`config.mk`:
```
export PLATFORM = asap7
export DESIGN_NAME = rr_arb_mux
export DESIGN_NICKNAME = d
export VERILOG_FILES = /design/src/rtl/rr_arb_mux_pkg.sv /design/src/rtl/rr_arb_mux_pick.sv /design/src/rtl/rr_arb_mux.sv
export SDC_FILE = /design/constraint.sdc
export NUM_CORES = 1
export LEC_CHECK = 0
export BUFFER_PORTS_ARGS = -buffer_cell BUFx2_ASAP7_75t_R
export CORE_MARGIN = 1
export CORE_UTILIZATION = 30
export CORNER = WC
export DETAILED_ROUTE_END_ITERATION = 8
export SLEW_MARGIN = 20
export SYNTH_ARGS = -nofsm -noshare
export SYNTH_HDL_FRONTEND = slang
export SYNTH_HIERARCHICAL = 1
export SYNTH_MINIMUM_KEEP_SIZE = 0
export SYNTH_SLANG_ARGS = --single-unit
```
`constraint.sdc`:
```
# times in ps, capacitances in fF
create_clock -name clk -period 630 [get_ports clk]
set_input_delay 126 -clock clk [delete_from_list [all_inputs] [get_ports clk]]
set_output_delay 126 -clock clk [all_outputs]
set_load 1 [all_outputs]
```
`src/rtl/rr_arb_mux_pkg.sv`:
```
// Shared definitions for the round-robin / fixed-priority packet arbiter mux:
// lock-FSM state encodings, arbitration mode names and a select-width helper.
package rr_arb_mux_pkg;

    localparam logic [0:0] ARB_IDLE = 1'b0;
    localparam logic [0:0] ARB_LOCK = 1'b1;

    localparam string MODE_RR    = "RR";
    localparam string MODE_FIXED = "FIXED";

    // Width of a binary lane index; a single lane still needs one bit.
    function automatic int arb_clog2(input int n);
        return (n > 1) ? $clog2(n) : 1;
    endfunction

endpackage

```
`src/rtl/rr_arb_mux_pick.sv`:
```
// Rotating-priority one-hot picker: the first req at or above the one-hot ptr,
// wrapping to index 0, found with a double-width masked lowest-set-bit search.
module rr_pick #(
    parameter int N = 4
) (
    input  logic [N-1:0] req,
    input  logic [N-1:0] ptr,
    output logic [N-1:0] gnt,
    output logic         any
);

    localparam logic [2*N-1:0] ONE = 1;

    logic [2*N-1:0] dreq;
    logic [2*N-1:0] mask;
    logic [2*N-1:0] masked;
    logic [2*N-1:0] first;

    // Lower copy keeps only lanes >= ptr; upper copy supplies the wrapped lanes.
    assign dreq   = {req, req};
    assign mask   = ~({{N{1'b0}}, ptr} - ONE);
    assign masked = dreq & mask;
    assign first  = masked & (~masked + ONE);
    assign gnt    = first[N-1:0] | first[2*N-1:N];
    assign any    = |req;

endmodule

```
`src/rtl/rr_arb_mux.sv`:
```
// N-lane packet arbiter with rotating or fixed priority, per-packet lock,
// valid/ready flow control and a registered single-beat output stage.
module rr_arb_mux
    import rr_arb_mux_pkg::*;
#(
    parameter int    N     = 4,
    parameter int    WIDTH = 16,
    parameter string MODE  = MODE_RR,
    parameter int    SW    = arb_clog2(N)
) (
    input  logic             clk,
    input  logic             rst,
    input  logic [N-1:0]     req_valid,
    input  logic [N*WIDTH-1:0] req_data,
    input  logic [N-1:0]     req_last,
    output logic [N-1:0]     req_ready,
    output logic             out_valid,
    output logic [WIDTH-1:0] out_data,
    output logic [SW-1:0]    out_src,
    output logic             out_last,
    input  logic             out_ready
);

    localparam bit IS_FIXED = (MODE == MODE_FIXED);

    logic [0:0]       state_reg;
    logic [N-1:0]     ptr_reg;
    logic [SW-1:0]    owner_reg;
    logic             out_valid_reg;
    logic [WIDTH-1:0] out_data_reg;
    logic [SW-1:0]    out_src_reg;
    logic             out_last_reg;

    logic             load;
    logic             accept;
    logic             pick_any;
    logic             sel_last;
    logic [N-1:0]     pick_ptr;
    logic [N-1:0]     pick_gnt;
    logic [N-1:0]     owner_oh;
    logic [N-1:0]     grant;
    logic [N-1:0]     ptr_next;
    logic [WIDTH-1:0] sel_data;
    logic [SW-1:0]    win_idx;
    logic [WIDTH-1:0] lane_data [N];

    assign load     = ~out_valid_reg | out_ready;
    assign pick_ptr = IS_FIXED ? N'(1) : ptr_reg;

    rr_pick #(.N(N)) u_pick (
        .req (req_valid),
        .ptr (pick_ptr),
        .gnt (pick_gnt),
        .any (pick_any)
    );

    genvar gi;
    generate
        for (gi = 0; gi < N; gi++) begin : g_lane
            assign owner_oh[gi]  = (owner_reg == SW'(gi));
            assign lane_data[gi] = {WIDTH{grant[gi]}} & req_data[gi*WIDTH +: WIDTH];
        end

        // A single lane has nothing to arbitrate, so the lock is transparent.
        if (N == 1) begin : g_single
            assign grant    = req_valid;
            assign ptr_next = ptr_reg;
        end else begin : g_multi
            assign grant    = (state_reg == ARB_LOCK) ? (req_valid & owner_oh)
                                                      : (pick_any ? pick_gnt : '0);
            assign ptr_next = {grant[N-2:0], grant[N-1]};
        end
    endgenerate

    assign req_ready = {N{load & ~rst}} & grant;
    assign accept    = |(req_valid & req_ready);
    assign sel_last  = |(grant & req_last);

    always_comb begin
        sel_data = '0;
        win_idx  = '0;
        for (int i = 0; i < N; i++) begin
            sel_data = sel_data | lane_data[i];
            if (grant[i]) begin
                win_idx = win_idx | SW'(i);
            end
        end
    end

    always_ff @(posedge clk or posedge rst) begin
        if (rst) begin
            out_valid_reg <= 1'b0;
            out_data_reg  <= '0;
            out_src_reg   <= '0;
            out_last_reg  <= 1'b0;
        end else if (accept) begin
            out_valid_reg <= 1'b1;
            out_data_reg  <= sel_data;
            out_src_reg   <= win_idx;
            out_last_reg  <= sel_last;
        end else if (out_ready) begin
            out_valid_reg <= 1'b0;
        end
    end

    // Lock is taken on a non-last beat and released only by the owner's last beat.
    always_ff @(posedge clk or posedge rst) begin
        if (rst) begin
            state_reg <= ARB_IDLE;
            ptr_reg   <= N'(1);
            owner_reg <= '0;
        end else if (accept) begin
            if (state_reg == ARB_IDLE && !sel_last) begin
                state_reg <= ARB_LOCK;
                owner_reg <= win_idx;
            end else if (state_reg == ARB_LOCK && sel_last) begin
                state_reg <= ARB_IDLE;
            end
            if (sel_last && !IS_FIXED) begin
                ptr_reg <= ptr_next;
            end
        end
    end

    assign out_valid = out_valid_reg;
    assign out_data  = out_data_reg;
    assign out_src   = out_src_reg;
    assign out_last  = out_last_reg;

endmodule
```
# Word level (Yosys, flattened, before mapping)
# Cells that the tools add are included.
# totals
ff_bits,27
latchBits,0
ramBits,0
mem_bits_ro,0
input_bits,75
output_inout_bits,24
word_cells,54
n_memories,0
# op_classes
add_sub_neg,2
multipliers,0
div,0
n_lt_le_gt_ge,0
eq_ne,3
shift,0
n_mux,9
bitwise,21
n_reduce_logical,12
# op_table
cell,n
16-bit AND,4
16-bit bitwise OR,3
4-bit AND,4
8-bit AND,2
8-bit inverter,2
4-bit OR reduction,3
"8-bit by 1-bit adder with 8-bit output, second input constant",1
4-bit two-way mux,2
2-bit AND reduction,3
1-bit two-way mux,5
"4-bit by 1-bit subtractor with 5-bit output, second input constant",1
"2-bit equality test, second input constant",2
2-bit two-way mux,2
4-bit bitwise OR,1
2-bit nonzero test,2
1-bit inverter,3
"2-bit by 1-bit equality test with 1-bit output, second input constant",1
1-bit logical AND,2
2-bit logical NOT,1
1-bit AND,1
1-bit logical NOT,1
1-bit bitwise OR,1

# Longest topological paths before layout
# Gate-level depths: netlist of run 1.
# depth
ltp_word,15
ltp_mapped,14
depth_no_buf,10

# Cells and area by module
# The synthesis of run 1 kept the hierarchy.
# modules_own_cells
module,n_inst,cells_each,area_per_inst_um2,seq_area_each_um2
rr_arb_mux,1,178,24.815,10.235
rr_pick,1,33,3.018,0.000

# Least setup slack after synthesis of run 1
# Ideal clock, no wire load.
# synth_timing
path_kind,register -> register
start,"register ptr_reg[0], in the netlist pick_ptr[0]"
end,register owner_reg[0]
arrival_ps,590.1
required_ps,592.1
slack_ps,2.0
path_stages_with_launch,14
n_path_buf,3
cell_sequence,DFFASRHQNx1 INVx1 BUFx6f OR3x1 MAJx2 AND2x2 AO32x1 BUFx3 AO32x1 BUFx6f AO22x2 AO221x2 OR3x1 AOI21x1
# synth_between
elab_chain_cells,14
word_cells_on_any_way,20
# synth_rtl
element,line,rtl
start: declaration,rr_arb_mux.sv:27,logic [N-1:0] ptr_reg;
start signal: assignment,rr_arb_mux.sv:120,ptr_reg <= ptr_next;
4-bit by 1-bit subtractor with 5-bit output *,rr_arb_mux_pick.sv:21,"assign mask = ~({{N{1'b0}}, ptr} - ONE);"
8-bit inverter *,rr_arb_mux_pick.sv:21,
8-bit AND *,rr_arb_mux_pick.sv:22,assign masked = dreq & mask;
8-bit inverter,rr_arb_mux_pick.sv:23,assign first = masked & (~masked + ONE);
8-bit by 1-bit adder with 8-bit output,rr_arb_mux_pick.sv:23,
8-bit AND *,rr_arb_mux_pick.sv:23,
4-bit bitwise OR *,rr_arb_mux_pick.sv:24,assign gnt = first[N-1:0] | first[2*N-1:N];
via pick_gnt[0],rr_arb_mux.sv:39,logic [N-1:0] pick_gnt;
4-bit two-way mux *,rr_arb_mux.sv:70,: (pick_any ? pick_gnt : '0);
4-bit two-way mux *,rr_arb_mux.sv:69,assign grant = (state_reg == ARB_LOCK) ? (req_valid & owner_oh)
4-bit AND,rr_arb_mux.sv:77,assign sel_last = |(grant & req_last);
4-bit OR reduction,rr_arb_mux.sv:77,
1-bit logical NOT,rr_arb_mux.sv:113,if (state_reg == ARB_IDLE && !sel_last) begin
1-bit logical AND,rr_arb_mux.sv:113,
2-bit AND reduction (no line) *,-,
end signal: assignment,rr_arb_mux.sv:115,owner_reg <= win_idx;
end: declaration,rr_arb_mux.sv:28,logic [SW-1:0] owner_reg;
# Mark *: on every way through the listed nets, which the timed path passes. The rest lies on a longest branch.
# A chain may end at the register's enable or synchronous reset.

# Worst setup path after layout of run 1
# layout_timing
start,"register ptr_reg[1], in the netlist pick_ptr[1]"
end,output port req_ready[3]
# layout_between
elab_chain_cells,10
# layout_rtl
element,line,rtl
4-bit by 1-bit subtractor with 5-bit output *,rr_arb_mux_pick.sv:21,
8-bit inverter *,rr_arb_mux_pick.sv:21,
8-bit AND *,rr_arb_mux_pick.sv:22,
8-bit inverter,rr_arb_mux_pick.sv:23,
8-bit by 1-bit adder with 8-bit output,rr_arb_mux_pick.sv:23,
8-bit AND *,rr_arb_mux_pick.sv:23,
4-bit bitwise OR *,rr_arb_mux_pick.sv:24,
via pick_gnt[3],rr_arb_mux.sv:39,
4-bit two-way mux *,rr_arb_mux.sv:70,
4-bit two-way mux *,rr_arb_mux.sv:69,
4-bit AND *,rr_arb_mux.sv:75,assign req_ready = {N{load & ~rst}} & grant;
end: declaration,rr_arb_mux.sv:16,"output logic [N-1:0] req_ready,"
# Marked as above.

==> reports/results.txt, run 1 <==
PD cells - 1314 nW/um^2
Clock skew - 9.379 ps
Port bufs - 98
DR vias/cell - 6.400
R2r setup slk - 12 ps
Largest stage delay, worst path - 102 ps
Delay-heaviest family, CP - compound AO/OA/AOI/OAI gates
Final instance area - 40.31 um^2
Yosys warning total - 33
DR pass1 iterations - 3
Sequential Area - 10.24 um^2
Number of global-route vias before repair - 2,627
Worst EP arrival - 517 ps
Synth top area cells - DFFASRHQNx1, AO22x1, OA21x2, OR3x1, INVx1
CTS Buf Count - 3
Count of final setup violators - 2
Dpl hpwl - 610.6 um
# nets final - 429
Synthesized area per cell - 0.1319 um^2
Max cap viols - 0
Gpl congestion - 0.5090
Area share of the largest cell type after synthesis - 36.77%
Violated checks - negative setup slack
Largest net degree at the start of global routing - 28
Yosys top cell by area - DFFASRHQNx1
Post-Syn Area - 27.83 um^2
Core Region - 90.32 um^2
Crit-path max FO - 5
Post-route minimum period - 642.7 ps
Post-Syn Instances - 211
Final worst setup slack - -12.66 ps
Die H - 11.63 um
Fmax - 1.556 GHz
CTS tree - done
Cell variety after synth - 29
Final core area utilization - 44.63%
R2r startpoint - pick_ptr[1]$_DFFE_PP0P_
Reg2Reg Depth - 11
First-pass GRT wire length - 1.229 mm
Max-slew headroom - 42.44%
GRT Total Usage - 7.037%
Worst path slowest cell - DFFASRHQNx1
Die area - 135.3 um^2
CP Cell Sequence - INVx2 > BUFx6f > OA33x2 > NAND2x1 > OA21x2 > AND4x1 > AO32x1 > BUFx6f > AND2x4 > BUFx6f
Clock root buffer - BUFx2
Max reg flops - 16
Worst Hold Endpoint - out_valid$_DFFE_PP0P_
GRT Residual Overflow - 0
Setup CP Type - reg2out
Number of synthesized register bits - 27
Clock Path Buffers - 2
Dpl cell area - 37.75 um^2
Setup WS pre-CTS - 9.759 ps
Share of cells above drive strength 1 - 50.99%
Critical path buffers and inverters - 4
Worst-margin pin slew - 184.2 ps
IO Count - 99
Area of the multi-input gates - 14.84 um^2
Antenna Violating Nets Remaining - 0
CP Launch Type - flip-flop
Register area share after synthesis - 36.77%
Outcome - complete, but fails checks
Worst path most repeated cell - BUFx6f
Hold buffers post-CTS - 0
Hold depth - 2
DR iter-0 viols - 32
Post-route DRC - 0
Most frequent cells in the layout - BUFx2, AO22x1, INVx1, DFFASRHQNx1, TIEHIx1
Max IR drop VDD - 0.5597 mV
Leakage - 564.0 nW
Die X - 11.63 um
Reg2reg end - owner_reg[0]$_DFFE_PP0P_
RSZ-0062 raised after global routing - true
Commonest non-fill, non-tap cell in the layout - BUFx2
Area grow syn2layout - 44.84%
H-Tree Level Count - 1
Clk sink count - 27
Row count - 35
Antenna cells - 0
FILL cells - 484
Tcrit/Tclk final - 102.0%
Worst-Skew Late Latency - 77 ps
Vias - 2,707
Avg WL per Cell - 1.908 um
Crit. End Element - output pin
Initial core utilization - 30.81%
Hold path start - out_ready
Req. time, crit path - 504 ps
Clock transition at the registers of the reported paths - 72 ps
Hold Path Class - in2reg
Slew Limit Fails - 0
Wirelength, routed - 807 um
Final hold viol count - 0
-- synth_stat cells, drive strengths merged --
master	instances
OR3	18
DFFASRHQN	27
OA211	1
OR4	1
NOR2	3
AO22	34
OA33	1
AO32	6
MAJ	1
TIEHI	1
OA21	25
AO221	2
INV	33
NAND2	6
AOI221	2
AND2	8
AOI21	4
OAI21	2
AND3	5
BUF	17
OR2	1
AO21	8
AND4	5
-- area by class of cell --
type                            instances  share of cell area [%]
Tap cell                               70                   5.063
Inverter                               33                   3.653
Tie cell                               27                   2.929
Multi-Input combinational cell        133                   36.82
Timing Repair Buffer                  129                   25.10
Sequential cell                        27                   25.39
Clock buffer                            4                   1.049
-- kinds of logic after synthesis --
logic type	Yosys count	share of synthesized area, %
fa+ha+maj	1	0.4715
flops	27	36.77
simple gates	47	15.40
compound gates	85	36.30
buf+inv	50	10.90
other cells	1	0.1572
-- worst max-delay path by stage --
stage | end | start | depth (start not counted)
final | req_ready[3] | pick_ptr[1]$_DFFE_PP0P_ | 10
after global routing | req_ready[3] | pick_ptr[0]$_DFFE_PP1P_ | 10
after CTS | req_ready[3] | pick_ptr[0]$_DFFE_PP1P_ | 10
after detailed placement | pick_ptr[3]$_DFFE_PP0P_ | req_valid[3] | 11
after global placement | pick_ptr[1]$_DFFE_PP0P_ | req_valid[3] | 11
after floorplan | owner_reg[0]$_DFFE_PP0P_ | pick_ptr[0]$_DFFE_PP1P_ | 13
-- where the power goes --
part           internal (W)   total [W]              switching (W)
clock network    0.00000911   0.0000210                  0.0000119
logic            0.00000499  0.00000943                 0.00000393
registers         0.0000225   0.0000226  0.00000000000000000000324
-- per-stage QoR --
step           instances  setup TNS, ps    power, W  hold slack, ps
2_1_floorplan        237              0  0.00002578           80.70
3_3_place_gp         402              0  0.00003257           84.56
3_5_place_dp         402              0  0.00003262           84.67
4_1_cts              417         -19.53  0.00005293           50.47
5_1_grt              423         -121.1  0.00005484           47.54
6_report             423         -24.04  0.00005299           49.74
-- per-layer routing --
layer  routed length [um]  up-vias  share of wire, %  track usage (%)
M3                    361      196                45            13.48
M6                      0        0                 0                0
M4                     79       66               9.8            1.774
M1                      -     1017                 -                -
M7                      0        -                 0                0
M2                    294     1428                36            15.71
M5                     71        0               8.8            3.612
-- timing repair --
action | CTS | global route
endpoints found under the setup margin | 4 | 30
pin swaps | 8 | 6
cloned | 1 | 2
resized for setup | 14 | 13
setup buffers | 10 | 4
Note: power is estimated with default switching activity, not from simulation.
==> inputs of run 2 (changes only) <==
Settings changed: CORE_UTILIZATION 30 to 44, PLACE_DENSITY from default to 0.78.
==> run 2 against run 1 <==
Net effect:
- the flow still finishes with violations (negative setup slack)
- power down 8.8%
- sequential cell count unchanged
- global-route usage increased by 2.0 points
- largest power group unchanged
- highest routed layer unchanged
==> reports/results.txt, run 2 (synthesized netlist as in run 1, its figures left out) <==
DR pass1 iterations - 3
CTS Buf Count - 3
Clock Path Buffers - 2
Antenna Violating Nets Remaining - 0
Max IR drop VDD - 0.9844 mV
Setup CP Type - reg2out
Final worst setup slack - -6.120 ps
Commonest non-fill, non-tap cell in the layout - BUFx2
Clock root buffer - BUFx2
CP Launch Type - flip-flop
DR iter-0 viols - 45
Final core area utilization - 63.16%
Outcome - complete, but fails checks
H-Tree Level Count - 1
Max cap viols - 0
Net Sw Frac - 32.44%
Hold buffers post-CTS - 0
Fmax - 1.572 GHz
Crit path to - req_ready[0]
Area grow syn2layout - 40.07%
R2r startpoint - pick_ptr[0]$_DFFE_PP1P_
R2r setup slk - 9 ps
Antenna cells - 0
Req. time, crit path - 504 ps
Int Power - 0.00003211 W
Setup WS pre-CTS - 10.76 ps
DRT M2 WL - 247 um
Crit. End Element - output pin
Clock skew - 10.23 ps
Overall power - 0.00004831 W
Clock group share of total power - 33.9%
FILL cells - 360
Die H - 9.953 um
Worst-Skew Late Latency - 76 ps
Max reg flops - 16
Clock transition at the registers of the reported paths - 68 ps
Share of cells above drive strength 1 - 49.42%
Seq pwr share - 46.7%
Crit-path max FO - 3
DR vias/cell - 6.599
Final hold viol count - 0
Avg WL per Cell - 1.847 um
Reg2Reg Depth - 12
Count of final setup violators - 2
Reg2reg end - out_last$_DFFE_PP0P_
RSZ-0062 raised after global routing - true
Initial core utilization - 45.09%
PD cells - 1239 nW/um^2
# nets final - 422
Die X - 9.953 um
Clk sink count - 27
Row count - 29
Port bufs - 98
Die area - 99.06 um^2
Dpl hpwl - 598.2 um
Hold Path Class - in2reg
Setup TNS Final - -9.944 ps
Post-route minimum period - 636.1 ps
CTS tree - done
CP Launch Point - pick_ptr[0]$_DFFE_PP1P_
Violated checks - negative setup slack
Worst-margin pin slew - 179.9 ps
Worst EP arrival - 510 ps
Slew Limit Fails - 0
Logic pwr share - 19.4%
Tcrit/Tclk final - 101.0%
Core Region - 61.73 um^2
Largest net degree at the start of global routing - 29
GRT Total Usage - 8.998%
Max-slew headroom - 43.79%
M4 wire length - 64 um
First-pass GRT wire length - 1.152 mm
IO Count - 99
GRT Residual Overflow - 0
Post-route DRC - 0
Vias - 2,666
Gpl congestion - 0.5521
Switching power - 0.00001567 W
Wirelength, routed - 746 um
Leakage - 527.9 nW
M3 routed WL - 354 um
Number of global-route vias before repair - 2,588
Most frequent cells in the layout - BUFx2, AO22x1, INVx1, DFFASRHQNx1, TIEHIx1
==> run 2: worst min-delay path by stage <==
stage	to	slack [ps]	cells past startpoint	start
2_1_floorplan	out_last$_DFFE_PP0P_	81	1	out_last$_DFFE_PP0P_
3_3_place_gp	out_last$_DFFE_PP0P_	85	1	out_last$_DFFE_PP0P_
3_5_place_dp	out_last$_DFFE_PP0P_	85	1	out_last$_DFFE_PP0P_
4_1_cts	out_valid$_DFFE_PP0P_	52	2	out_ready
5_1_grt	out_valid$_DFFE_PP0P_	47	2	out_ready
6_report	out_valid$_DFFE_PP0P_	51	2	out_ready
==> run 2: worst max-delay path, cell delays in order (launching register included) <==
cell and delay (ps):
DFFASRHQNx1 96, INVx1 23, OR3x1 55, MAJx2 52
AND2x2 31, AO32x1 43, AO32x1 51, BUFx3 33
AND2x4 28, BUFx6f 24
==> run 2: layout make-up <==
cell class	count	area, um^2	area share (%)
multi-input combinational	133	14.64	37.55
timing repair buffer	122	9.448	24.23
clock buffer	3	0.2187	0.5610
clock inverter	1	0.08748	0.2244
tie	27	1.181	3.029
tap	58	1.691	4.338
inverter	33	1.487	3.815
sequential	27	10.24	26.25
==> run 2: metrics by stage <==
| step | std cells | cell area, um^2 | hold slack (ps) |
|---|---|---|---|
| after floorplan | 237 | 28.97 | 80.70 |
| after global placement | 391 | 37.41 | 84.96 |
| after detailed placement | 391 | 37.41 | 84.96 |
| after CTS | 400 | 38.19 | 52.41 |
| after global routing | 404 | 38.99 | 47.21 |
| final | 404 | 38.99 | 51.40 |
==> run 2: repair_timing <==
| action | CTS | global route |
|---|---|---|
| pin swaps | 3 | 10 |
| setup endpoints to repair | 4 | 25 |
| setup buffers | 5 | 3 |
| gates resized for setup | 7 | 11 |
| cloned | 0 | 1 |
==> run 2: power groups by stage <==
| stage | Combinational, W | Sequential (W) | Clock [W] |
|---|---|---|---|
| 2_1_floorplan | 0.00000239 | 0.0000234 | 0 |
| 3_3_place_gp | 0.00000911 | 0.0000234 | 0 |
| 3_5_place_dp | 0.00000919 | 0.0000234 | 0 |
| 4_1_cts | 0.00000923 | 0.0000226 | 0.0000165 |
| 5_1_grt | 0.00000984 | 0.0000226 | 0.0000177 |
| 6_report | 0.00000935 | 0.0000226 | 0.0000164 |
==> run 2: layer usage <==
metal / GRT usage, % / vias to the layer above / share of wire (%)
M1: - / 1003 / -
M2: 18.10 / 1403 / 33
M3: 18.25 / 181 / 47
M4: 2.357 / 79 / 8.6
M5: 5.306 / 0 / 11
M6: 0 / 0 / 0
M7: 0 / - / 0
==> inputs of run 3 (changes only) <==
Settings changed: CORE_UTILIZATION 44 to 45, PLACE_DENSITY 0.78 to 0.79, SYNTH_HIERARCHICAL 1 to default, SYNTH_MINIMUM_KEEP_SIZE 0 to default.
Clock period 630 ps to 520 ps, I/O delays scaled along.
==> run 3 against run 2 <==
Net effect:
- sequential power increased to 4.5 times the previous value
- largest power group is now combinational cells
- die area increased by 2.2%
- clock skew decreased by 2.1 ps
- global-route usage increased by 0.62 points
- the run still ends with negative setup slack unresolved
- setup slack got worse by 56 ps
- worst hold slack improved by 7.0 ps
- sequential share of layout area decreased by 2.0 points
- sequential cell count unchanged
==> reports/results.txt, run 3 <==
CTS Buf Count - 3
Clock Path Buffers - 2
Commonest non-fill, non-tap cell in the layout - BUFx2
Hold buffers post-CTS - 0
Area share of the largest cell type after synthesis - 34.98%
Slew Limit Fails - 0
Synth Flop Type - DFFASRHQNx1
Synthesized area per cell - 0.1336 um^2
Number of global-route vias before repair - 2,754
Leakage - 480.0 nW
Initial core utilization - 46.76%
Die area - 101.3 um^2
Antenna Violating Nets Remaining - 0
H-Tree Level Count - 1
R2r startpoint - pick_ptr[1]$_DFFE_PP0P_
DR iter-0 viols - 85
Outcome - complete, but fails checks
Clock transition at the registers of the reported paths - 75 ps
Final hold viol count - 0
Largest net degree at the start of global routing - 28
Reg2reg end - owner_reg[0]$_DFFE_PP0P_
Hold depth - 3
Dpl hpwl - 628.6 um
Avg WL per Cell - 1.840 um
Fmax - 1.718 GHz
Clock skew - 8.132 ps
IO Count - 99
Worst Hold Endpoint - out_valid$_DFFE_PP0P_
Synth cell count leaders - INVx1, DFFASRHQNx1, AND2x2
Worst-margin pin slew - 184.1 ps
Hold path start - out_ready
Post-Syn Area - 29.26 um^2
Share of cells above drive strength 1 - 60.43%
Port bufs - 98
Tcrit/Tclk final - 111.9%
Setup TNS Final - -874.0 ps
Wirelength, routed - 795 um
Max IR drop VDD - 3.150 mV
CP Launch Type - flip-flop
Number of synthesized register bits - 27
Gpl congestion - 0.5357
Final core area utilization - 67.38%
Vias - 2,842
Worst EP arrival - 478 ps
Post-route DRC - 0
Crit. End Element - output pin
Yosys warning total - 1
Hold_ws - 58.44 ps
PD cells - 10,490 nW/um^2
Cell variety after synth - 36
Worst-Skew Late Latency - 77 ps
Setup CP Type - reg2out
CTS tree - done
Max cap viols - 0
Antenna cells - 0
Row count - 29
Die X - 10.06 um
Register area share after synthesis - 34.98%
GRT Total Usage - 9.622%
Final worst setup slack - -62.13 ps
Asr flop ratio synth - 100.0%
Max-slew headroom - 42.47%
Post-Syn Instances - 219
Area grow syn2layout - 44.10%
DR pass1 iterations - 3
First-pass GRT wire length - 1.255 mm
Final instance area - 42.17 um^2
Reg2Reg Depth - 9
R2r setup slk - -41 ps
Max reg flops - 16
Die H - 10.06 um
Crit-path max FO - 7
Req. time, crit path - 416 ps
Most frequent cells in the layout - BUFx2, INVx1, DFFASRHQNx1, TIEHIx1, AND2x2
Overall power - 0.0004422 W
Hold Path Class - in2reg
Count of final setup violators - 28
Yosys top cell by area - DFFASRHQNx1
RSZ-0062 raised after global routing - true
Dpl cell area - 39.66 um^2
Most frequent cell after synthesis - INVx1
Clk sink count - 27
Clock root buffer - BUFx2
GRT Residual Overflow - 0
# nets final - 450
Violated checks - negative setup slack
DR vias/cell - 6.579
Post-route minimum period - 582.1 ps
Core Region - 62.58 um^2
Synth top area cells - DFFASRHQNx1, AO222x2, AND2x2, OA21x2, OR3x1
## run 3: per-layer routing
layer | wire length, um | GRT usage (%) | up-vias
M7 | 0 | 0 | -
M6 | 0 | 0 | 0
M5 | 60 | 3.973 | 0
M4 | 131 | 2.879 | 56
M3 | 338 | 18.04 | 265
M2 | 265 | 22.28 | 1450
M1 | - | - | 1071
## run 3: how the worst max path moves through the flow
stage	slack (ps)	startpoint	end	cells past startpoint
finish	-62	pick_ptr[1]$_DFFE_PP0P_	req_ready[1]	7
global placement	-8	req_valid[1]	owner_reg[1]$_DFFE_PP0P_	9
floorplan	7	pick_ptr[1]$_DFFE_PP0P_	req_ready[1]	8
detailed placement	-11	pick_ptr[0]$_DFFE_PP1P_	out_data[1]$_DFFE_PP0P_	9
CTS	-65	pick_ptr[1]$_DFFE_PP0P_	req_ready[1]	7
global route	-76	pick_ptr[1]$_DFFE_PP0P_	req_ready[1]	7
## run 3: what timing repair did
action | CTS | global route
resized for setup | 26 | 7
endpoints found under the setup margin | 27 | 30
setup buffers | 14 | 2
pin swaps | 10 | 10
cloned | 1 | 0
hold endpoints to repair | 0 | 0
## run 3: layout make-up
cell class | count | area (um^2)
clock buffer | 4 | 0.4228
fill | 358 | 20.41
inverter | 33 | 1.502
multi-input combinational | 143 | 15.75
sequential | 27 | 10.24
tap | 58 | 1.691
tie | 27 | 1.181
timing repair buffer | 140 | 11.39
## run 3: critical path, stage by stage (launching register included)
cell and delay (ps):
DFFASRHQNx1 138, AO21x1 48, NAND2x1 26, AND3x1 47
AND3x1 46, AO22x2 40, AND2x2 30, BUFx3 25
## run 3: logic make-up after synthesis
kind of cell	after synthesis	synth area share, %
simple gates	73	22.67
compound gates	68	30.04
fa+ha+maj	1	0.4484
buf+inv	48	11.16
xor+xnor	1	0.5481
other cells	1	0.1495
flops	27	34.98
## run 3: report_power, final
part | switching, W | total [W] | leakage (nW) | internal, W
Clock | 0.0000148 | 0.0000259 | 7.07 | 0.0000111
Combinational | 0.000134 | 0.000314 | 405 | 0.000180
Sequential | 0.0000126 | 0.000102 | 68.2 | 0.0000894
## run 3: stage by stage
step	setup WS, ps	cells
floorplan	7.304	245
global placement	-8.283	412
detailed placement	-11.31	412
CTS	-65.12	431
global route	-75.67	432
finish	-62.13	432
